File: config.mk
export PLATFORM = asap7
export DESIGN_NAME = controlador_elevador
export DESIGN_NICKNAME = d
export VERILOG_FILES = /design/src/rtl/controlador_elevador.sv
export SDC_FILE = /design/constraint.sdc
export NUM_CORES = 1
export LEC_CHECK = 0
export BUFFER_PORTS_ARGS = -buffer_cell BUFx2_ASAP7_75t_R
export CAP_MARGIN = 30
export CORE_ASPECT_RATIO = 1.5
export CORE_MARGIN = 0.5
export CORE_UTILIZATION = 51
export CORNER = BC
export DETAILED_ROUTE_END_ITERATION = 7
export HOLD_SLACK_MARGIN = 2.0
export PLACE_DENSITY = 0.77
export SLEW_MARGIN = 20
export SYNTH_ARGS = -nofsm -noshare
export SYNTH_HDL_FRONTEND = slang
export SYNTH_SLANG_ARGS = --single-unit
File: constraint.sdc
# times in ps, capacitances in fF
create_clock -name clock_in -period 190 [get_ports clock_in]
set_input_delay 38 -clock clock_in [delete_from_list [all_inputs] [get_ports clock_in]]
set_output_delay 38 -clock clock_in [all_outputs]
set_load 0.5 [all_outputs]
File: src/rtl/controlador_elevador.sv
// Four-floor elevator controller: registers floor calls, sequences the door
// (open/close/reopen) and moves the cabin one floor per TEMPO_ANDAR cycles.
module controlador_elevador #(
  parameter int TEMPO_ANDAR = 8,
  parameter int TEMPO_PORTA = 10
) (
  input  logic       clock_in,
  input  logic       reset,
  input  logic [3:0] botao,
  input  logic       port_a,
  input  logic       port_f,
  output logic       control_port,
  output logic [1:0] andar,
  output logic       sobe,
  output logic       desce,
  output logic [3:0] pendentes,
  output logic [2:0] estado
);

  localparam logic [2:0] ABERTA   = 3'd0;
  localparam logic [2:0] FECHANDO = 3'd1;
  localparam logic [2:0] MOVENDO  = 3'd2;
  localparam logic [2:0] ABRINDO  = 3'd3;

  localparam int WP = $clog2(TEMPO_PORTA + 1);
  localparam int WA = $clog2(TEMPO_ANDAR + 1);
  localparam logic [WP-1:0] PORTA_MAX = WP'(TEMPO_PORTA - 1);
  localparam logic [WA-1:0] ANDAR_MAX = WA'(TEMPO_ANDAR - 1);

  logic          dir;
  logic [WP-1:0] cnt_porta;
  logic [WA-1:0] cnt_andar;
  logic [3:0]    aqui;
  logic [3:0]    acima;
  logic [3:0]    abaixo;
  logic [3:0]    pend_set;
  logic [1:0]    prox_andar;
  logic          vai_subir;
  logic          vai_descer;

  always_comb begin
    aqui     = 4'b0001 << andar;
    pend_set = pendentes | botao;
    acima    = '0;
    abaixo   = '0;
    case (andar)
      2'd0: begin acima = 4'b1110; abaixo = 4'b0000; end
      2'd1: begin acima = 4'b1100; abaixo = 4'b0001; end
      2'd2: begin acima = 4'b1000; abaixo = 4'b0011; end
      default: begin acima = 4'b0000; abaixo = 4'b0111; end
    endcase
    acima  = acima & pendentes;
    abaixo = abaixo & pendentes;
    // Keep the current direction while it still has work; otherwise reverse.
    vai_subir  = (|acima) && (dir || !(|abaixo));
    vai_descer = (|abaixo) && (!dir || !(|acima));
    prox_andar = dir ? andar + 2'd1 : andar - 2'd1;
  end

  assign control_port = (estado == FECHANDO) || (estado == MOVENDO);
  assign sobe         = (estado == MOVENDO) && dir;
  assign desce        = (estado == MOVENDO) && !dir;

  always_ff @(posedge clock_in) begin
    if (reset) begin
      estado    <= ABERTA;
      andar     <= '0;
      pendentes <= '0;
      dir       <= 1'b1;
      cnt_porta <= '0;
      cnt_andar <= '0;
    end else begin
      pendentes <= pend_set;
      case (estado)
        ABERTA: begin
          pendentes <= pend_set & ~aqui;
          if (botao[andar])
            cnt_porta <= '0;
          else if (port_a && cnt_porta != PORTA_MAX)
            cnt_porta <= cnt_porta + 1'b1;
          if (cnt_porta == PORTA_MAX && |(pendentes & ~aqui))
            estado <= FECHANDO;
        end
        FECHANDO: begin
          if (botao[andar] || pendentes[andar]) begin
            estado <= ABRINDO;
          end else if (port_f) begin
            cnt_andar <= '0;
            if (vai_subir || vai_descer) begin
              estado <= MOVENDO;
              dir    <= vai_subir;
            end else begin
              estado <= ABRINDO;
            end
          end
        end
        MOVENDO: begin
          if (cnt_andar == ANDAR_MAX) begin
            cnt_andar <= '0;
            andar     <= prox_andar;
            // Terminal floors force a stop so the floor index never wraps.
            if (pend_set[prox_andar] || (dir && prox_andar == 2'd3) ||
                (!dir && prox_andar == 2'd0))
              estado <= ABRINDO;
          end else begin
            cnt_andar <= cnt_andar + 1'b1;
          end
        end
        ABRINDO: begin
          if (port_a) begin
            estado    <= ABERTA;
            cnt_porta <= '0;
            pendentes <= pend_set & ~aqui;
          end
        end
        default: estado <= ABRINDO;
      endcase
    end
  end

endmodule

-- Word level (Yosys, flattened, before mapping)
Cells that the tools add are included.
- add/subtract/negate cells: 4
- $mul: 0
- divide/modulo/power cells: 0
- magnitude comparators: 2
- equal/unequal tests: 17
- shifts and indexed selects: 1
- muxes and demuxes: 27
- bitwise logic cells: 7
- reduce and logical (&&, ||, !) cells: 31
- operators by type and width (operator ; number):
    4-bit two-way mux ; 7
    4-bit one-hot mux with 2 select lines ; 3
    3-bit two-way mux ; 6
    4-bit AND ; 4
    3-bit one-hot mux with 4 select lines ; 1
    4-bit one-hot mux with 3 select lines ; 1
    4-bit OR reduction ; 3
    3-bit one-hot mux with 3 select lines ; 1
    4-bit by 1-bit adder with 4-bit output, second input constant ; 2
    1-bit logical AND ; 8
    2-bit != test, second input constant ; 4
    1-bit logical OR ; 7
    1-bit binary-select mux with 2-bit select ; 3
    3-bit by 2-bit == test with 1-bit output, second input constant ; 2
    2-bit by 3-bit < comparator with 1-bit output, second input constant ; 2
    3-bit AND reduction ; 2
    5-bit AND reduction ; 1
    2-bit == test, second input constant ; 2
    4-bit by 3-bit == test with 1-bit output, second input constant ; 1
    4-bit == test, second input constant ; 1
    2-bit zero test ; 2
    1-bit two-way mux ; 4
    2-bit by 1-bit != test with 1-bit output, second input constant ; 2
    4-bit != test, second input constant ; 1
    other kinds (16) ; 19
- register bits: 18
- latch bits: 0
- RAM bits: 0
- ROM bits: 0
- output and inout bits: 12
- logic and storage cells: 95
- memories kept: 0

-- Logic depth before layout (Yosys ltp)
Gate-level depths: netlist of the first run.
- depth in word-level cells: 12
- mapped depth: 7
- depth with buffers taken out: 6

-- Least setup slack after synthesis of the first run
No wires, ideal clock.
- kind: flip-flop to flip-flop
- from: register andar[0]
- to: register dir
- library setup time: 15.1 ps
- data arrival time: 175.9 ps
- required time: 174.9 ps
- slack: -1.0 ps
- stages on the path, launching flop included: 7
- cells stage by stage: DFFHQNx1 > INVx3 > OA211x2 > AO221x2 > NOR2x1 > AND4x1 > OA33x2
- cells in the longest elaborated chain, start to end: 9
- ends and longest elaborated chain (item ; line ; RTL):
    start: declaration ; 13 ; output logic [1:0] andar,
    start signal: assignment ; 100 ; andar <= prox_andar;
    2-bit == test (tied with other cells) ; 46 ; case (andar)
    3-bit one-hot mux with 3 select lines / 4-bit one-hot mux with 3 select lines (equally long branches) ; 46 ;
    4-bit AND, on equally long branches ; 53, 52 ;
    4-bit OR reduction ; 55, 56 ;
    1-bit zero test, on equally long branches ; 55, 56 ;
    1-bit logical OR, on equally long branches ; 55, 56 ;
    1-bit logical AND, on equally long branches ; 55, 56 ;
    1-bit logical OR ; 89 ; if (vai_subir || vai_descer) begin
    4-bit AND reduction (no source line) ; n/a ;
    end signal: assignment ; 91 ; dir <= vai_subir;
    end: declaration ; 30 ; logic dir;
Several ways; a longest one is shown, not always the timed one. The select of a mux whose other input is x is not followed.
A chain may end at the register's enable or synchronous reset.

-- Worst setup path after layout of the first run
- from: register andar[1]
- to: register cnt_andar[2]
- cells in the longest elaborated chain, start to end: 5
- ends and longest elaborated chain (item ; line ; RTL):
    1-bit binary-select mux with 2-bit select ; 85 ; if (botao[andar] || pendentes[andar]) begin
    1-bit two-way mux (implied by the code) ; 85 ;
    1-bit logical OR * ; 85 ;
    2-bit != test (no source line) * ; n/a ;
    3-bit AND reduction (no source line) * ; n/a ;
    end signal: assignment ; 106 ; cnt_andar <= cnt_andar + 1'b1;
    end: declaration ; 32 ; logic [WA-1:0] cnt_andar;
Every way passes the cells marked *; elsewhere a longest branch is shown, timed or not. The select of a mux whose other input is x is not followed.

==> results of run 1 <==
## cells in the final DEF, fill, tap and decap left out, types with 7 or more instances in the layout
master,Yosys,final
OA211x2,7,7
BUFx3,1,20
OR3x1,14,14
DFFHQNx1,17,16
BUFx2,5,21
AND3x1,9,9
INVx1,19,18
NAND2x1,10,10
AO21x1,8,8
NOR2x1,8,7
## power by group
group | leakage, nW | total [mW] | internal [mW] | switching, mW
clock network | 0.359 | 0.103 | 0.0569 | 0.0465
registers | 2.78 | 0.150 | 0.144 | 0.00635
logic | 12.5 | 0.104 | 0.0532 | 0.0506
## stage by stage
| stage | util, % | total power, mW | setup WS (ps) |
|---|---|---|---|
| after floorplan | - | 0.228 | 2.75 |
| after global placement | 63.6 | 0.250 | 1.28 |
| after detailed placement | 63.6 | 0.252 | -1.98 |
| final | 67.7 | 0.357 | 1.05 |
| after CTS | 65.6 | 0.354 | 0.348 |
| after global routing | 67.7 | 0.364 | -2.55 |
## sequential cells by signal (all words and copies together) (netlist names)
register	flops
andar	2
estado	2
cnt_andar	4
dir	1
cnt_porta	4
pendentes	4
## timing repair
item	4_1_cts	5_1_grt
gates cloned	0	1
endpoints found under the setup margin	3	5
resized for setup	2	4
setup buffers	2	5
pin swaps	1	8
## worst max-delay path, stage by stage, from the launching register on
cell,delay [ps]
DFFHQNx1,45
BUFx6f,18
AND2x4,14
AO211x2,19
AO221x2,29
NOR2x1,13
BUFx3,17
NOR2x2,7
AND3x1,18
## how the worst max path moves through the flow
| stage | start | endpoint | slack [ps] | depth (start not counted) |
|---|---|---|---|---|
| after global placement | andar[1]$_SDFFE_PP0P_ | cnt_andar[2]$_SDFFE_PP0P_ | 1 | 8 |
| after detailed placement | andar[1]$_SDFFE_PP0P_ | cnt_andar[2]$_SDFFE_PP0P_ | -2 | 8 |
| final | andar[1]$_SDFFE_PP0P_ | cnt_andar[2]$_SDFFE_PP0P_ | 1 | 8 |
| after global routing | andar[1]$_SDFFE_PP0P_ | cnt_andar[2]$_SDFFE_PP0P_ | -3 | 8 |
| after CTS | andar[1]$_SDFFE_PP0P_ | cnt_andar[2]$_SDFFE_PP0P_ | 0.3 | 8 |
| after floorplan | andar[0]$_SDFFE_PP0P_ | dir$_SDFFE_PP1P_ | 3 | 6 |
## kinds of logic after synthesis
group / share of synthesized area [%]
simple gates: 33.2
compound gates: 25.9
buf+inv: 9.44
flops: 28.4
xor+xnor: 2.76
other cells: 0.251
## layer usage
layer	routed length, um	global-route usage, %	vias to the layer above
M4	23	1.86	15
M2	122	19.2	792
M1	-	-	594
M3	224	23.4	77
M7	0	0	-
M6	0	0	0
M5	11	3.98	0
## cell type report
cell class	instances	area (um^2)
clock buffers	4	0.452
fillers	194	10.7
inverters	22	1.06
multi-input cells	103	10.9
flip-flops and latches	17	4.97
well taps	52	1.52
tie cells	1	0.0437
repair buffers	40	3.35
==> impl_results.md, run 1 <==
- Seq/Total Area, Yosys: 28.4%
- Power density cells: 16000 nW/um^2
- CP required: about 220 ps
- # H-tree levels: 1
- Grt ovf: 0
- Area contributors post-synth: DFFHQNx1 28%, OR3x1 7.0%, NAND2x1 5.0%
- CTS buffer count: 3
- Antenna Nets Post-Route: 0
- WP data arrival: 216 ps
- Largest area contributor in the netlist: DFFHQNx1
- # setup viols final: 0
- Period minus WS final: 189 ps
- Reg2reg end: cnt_andar[2]$_SDFFE_PP0P_
- Count leader, synth: INVx1
- Gr usage total: between 10% and 20%
- Post-synthesis cell count: 150
- Synth warn: 1
- Ys flop type: DFFHQNx1
- Slew HR: 84.1%
- Fmax: around 5300 MHz
- Clock Skew: around 3.0 ps
- Chip height: 8.16 um
- DIE AREA: 47.2 um^2
- DRC Markers: 0
- RSZ-0062 raised after global routing: true
- Routed vias/inst: 6.18
- Fin. Hold Viols: 0
- Die W: 5.78 um
- PortBufs: 18
- Min-Delay Startpoint: reset
- Setup TNS: 0 ps
- Peak supply drop: 6.79 mV
- Critical Path Source Type: flip-flop
- Worst hold path cell count: 2
- Cells on worst reg2reg path: 8
- TritonCTS clock tree: built
- Routability cong.: ~0.53
- Number of DRC markers in iteration 0: 57
- Kind of critical path: flip-flop to flip-flop
- Bufs on Longest Clock Path: 2
- Net count, final: 196
- CTS Root Cell: BUFx2
- Initial Utilization: 52.9%
- HPWL Detailed: 297 um
- Sink Count: 17
- Worst-path fanout max: 5
- Pre-Repair DR Iteration Count: 4
- Leakage: 15.6 nW
- WL/cell: 1.60 um
- CP Capture Type: flip-flop
- Std cell rows: 26
- Clk slew on worst S/H paths: 24 ps
- Hold_buf cts: 0
- Area after DPL: 21.0 um^2
- Vias in the first global route: 1401
- Measured slew at the worst slew-check pin: just over 50 ps
- Ports: 20
- Synth-to-layout area growth: 27.9%
- Finished Cell Area: between 20 and 25 um^2
- Ys async rst share: 0%
- Synthesized area per cell: 0.116 um^2
- WL final: 382 um
- Yosys top cell area share: between 20 and 30%
- R2R Path Start: andar[1]$_SDFFE_PP0P_
- Share of cells above drive strength 1: 45.5%
- Register bit total from synthesis: 17
- Hold_ws: 20.8 ps
- Synth unique cells: 34
- Post-Layout Cell Count: 239
- Syn Nets: 158
- Status: completed
- First-pass GRT wire length: around 600 um
- HP Class: input pin to flip-flop
- Antenna Diode Count: 0
- Hold EP: cnt_andar[1]$_SDFFE_PP0P_
- Placed cells: roughly 230
- Max-cap violations: 0
- Slew Limit Fails: 0
- Crit share post-route: 99.4%
- Worst skew pair latency: 34 ps
- Largest net degree at the start of global routing: 12
- Routed vias: ~1500
- Core ar.: 33.0 um^2
- Top cells by instance count after synthesis: 19 x INVx1, 17 x DFFHQNx1, 14 x OR3x1
- Worst R2R Setup Slack: 1 ps
- Synthesized area: 17.5 um^2
No activity file was read; power rests on OpenSTA's default activity.
==> run 2, diff against run 1 <==
Settings changed: CORE_ASPECT_RATIO 1.5 to 1.25.
==> run 2 against run 1 <==
  * Register-to-register slack about the same
  * Maximum frequency increased by 0.61%
  * Worst setup slack improved by 1.1 ps
  * Clock skew decreased by 0.53 ps
  * Cell area decreased by 1.6%
  * Via count decreased by 1.2%
  * Clock power decreased by 29%
  * Wire length decreased by 5.2%
  * Die area decreased by 0.35%
  * Clock-buffer cell count unchanged
  * Cell count decreased by 2.1%
  * Flip-flop and latch count unchanged
  * Critical path type unchanged
==> impl_results.md, run 2 (synthesized netlist as in run 1, its figures left out) <==
- Status: completed
- Crit path cell chain: BUFx6f, AND2x4, AO211x2, AO221x2, BUFx3, OAI21x1, AO21x1, AOI21x1
- Number of DRC markers in iteration 0: 40
- Worst R2R Setup Slack: 2 ps
- HPWL Detailed: 283 um
- CTS buffer count: 3
- Net count, final: 195
- Bufs on Longest Clock Path: 2
- Setup crit start: andar[1]$_SDFFE_PP0P_
- Vias in the first global route: 1369
- Antenna Nets Post-Route: 0
- Peak supply drop: a little over 5 mV
- Cells on worst reg2reg path: 8
- Clk slew on worst S/H paths: around 23 ps
- WP data arrival: 212 ps
- Largest net degree at the start of global routing: 15
- Critical Path Source Type: flip-flop
- PortBufs: 18
- DRC Markers: 0
- Gr usage total: 9.77%
- Core Util, Final: 65.4%
- Most frequent cells in the layout: 22 x BUFx2, 19 x BUFx3, 17 x INVx1
- Largest registers: cnt_andar x4, cnt_porta x4, pendentes x4
- TritonCTS clock tree: built
- Core ar.: approximately 34 um^2
- Dpl ws: -1.18 ps
- M3 routed wirelength: 203 um
- WL final: 362 um
- Reg2reg end: cnt_andar[1]$_SDFFE_PP0P_
- WL/cell: ~1.5 um
- First-pass GRT wire length: 568 um
- Total power: 0.326 mW
- Die W: 6.23 um
- Critical path's top delay family: compound AO/OA/AOI/OAI gates
- Sum of routed wire segments on M2: 124 um
- Fin. Hold Viols: 0
- Power density cells: between 10000 and 15000 nW/um^2
- Most common cell after layout, fill and taps aside: BUFx2
- Finished Cell Area: 22.0 um^2
- Share of cells above drive strength 1: 45.7%
- Area after DPL: 21.0 um^2
- Std cell rows: 24
- Fmax: 5320 MHz
- Setup ws final: 2.19 ps
- CTS Root Cell: BUFx2
- Period minus WS final: 188 ps
- DIE AREA: roughly 47 um^2
- Post-Layout Cell Count: 234
- Kind of critical path: flip-flop to flip-flop
- Placed cells: 224
- Crit path buffers/inverters: 2
- # H-tree levels: 1
- Initial Utilization: approximately half
- Leakage: 15.5 nW
- Worst-path fanout max: 6
- RSZ-0062 raised after global routing: true
- Antenna Diode Count: 0
- Routed vias/inst: 6.24
- Max-cap violations: 0
- Slew Limit Fails: 0
- CP Depth: 8
- Pre-Repair DR Iteration Count: 4
- M4 wire len: 29 um
- Slew HR: a little over four fifths
- Worst skew pair latency: 33 ps
- HP Class: input pin to flip-flop
- R2R Path Start: andar[1]$_SDFFE_PP0P_
- Clock Skew: 2.45 ps
- Sink Count: 17
- Worst Setup EP: cnt_andar[1]$_SDFFE_PP0P_
- Routed vias: 1460
- Min-Delay Startpoint: reset
- Chip height: roughly 7.5 um
- Hold_buf cts: 0
- Routability cong.: around 0.56
- Critical-path cell with the highest stage delay: DFFHQNx1
- Synth-to-layout area growth: 25.9%
- CP required: about 210 ps
- # setup viols final: 0
- Worst stage delay on the critical path: around 45 ps
- CP Capture Type: flip-flop
- Crit share post-route: 98.8%
- Measured slew at the worst slew-check pin: 51.1 ps
- Grt ovf: 0
- Ports: 20
-- run 2: cell types whose count changed in the layout (fill, tap and decap cells not counted) --
cell,delta
BUFx12,-1
INVx1,-1
INVx2,+1
BUFx3,-1
BUFx2,+1
-- run 2: repair_timing --
| item | CTS | global route |
|---|---|---|
| endpoints found under the setup margin | 1 | 5 |
| resized for setup | 1 | 6 |
| setup buffers | 1 | 4 |
| pin swaps | 0 | 8 |
| gates cloned | 0 | 1 |
-- run 2: layout make-up --
class | instances | area (um^2)
inverters | 22 | 1.08
repair buffers | 39 | 3.27
well taps | 48 | 1.40
multi-input cells | 103 | 10.9
flip-flops and latches | 17 | 4.97
fillers | 193 | 11.6
clock buffers | 4 | 0.292
tie cells | 1 | 0.0437
-- run 2: how the worst min path moves through the flow --
stage,cells past startpoint,endpoint,slack (ps)
finish,2,cnt_andar[1]$_SDFFE_PP0P_,20
detailed placement,2,cnt_andar[3]$_SDFFE_PP0P_,41
global placement,2,cnt_andar[3]$_SDFFE_PP0P_,40
CTS,2,cnt_andar[1]$_SDFFE_PP0P_,20
floorplan,2,cnt_andar[3]$_SDFFE_PP0P_,39
global route,2,cnt_andar[1]$_SDFFE_PP0P_,19
-- run 2: stage by stage --
stage | setup TNS [ps] | hold slack (ps)
CTS | 0 | 19.6
finish | 0 | 19.8
detailed placement | -2.25 | 40.9
floorplan | 0 | 39.2
global route | -16.8 | 19.4
global placement | 0 | 40.5
-- run 2: metal layers --
| metal | vias to the layer above | track usage [%] | part of all wire [%] |
|---|---|---|---|
| M1 | 592 | - | - |
| M2 | 771 | 21.2 | 34 |
| M3 | 91 | 21.1 | 56 |
| M4 | 6 | 1.83 | 8.0 |
| M5 | 0 | 2.69 | 1.1 |
| M6 | 0 | 0 | 0 |
| M7 | - | 0 | 0 |
-- run 2: report_power, final --
group | internal [mW] | switching, mW | leakage, nW | total, mW
combinational | 0.0530 | 0.0502 | 12.5 | 0.103
clock | 0.0282 | 0.0446 | 0.174 | 0.0728
sequential | 0.144 | 0.00671 | 2.78 | 0.150
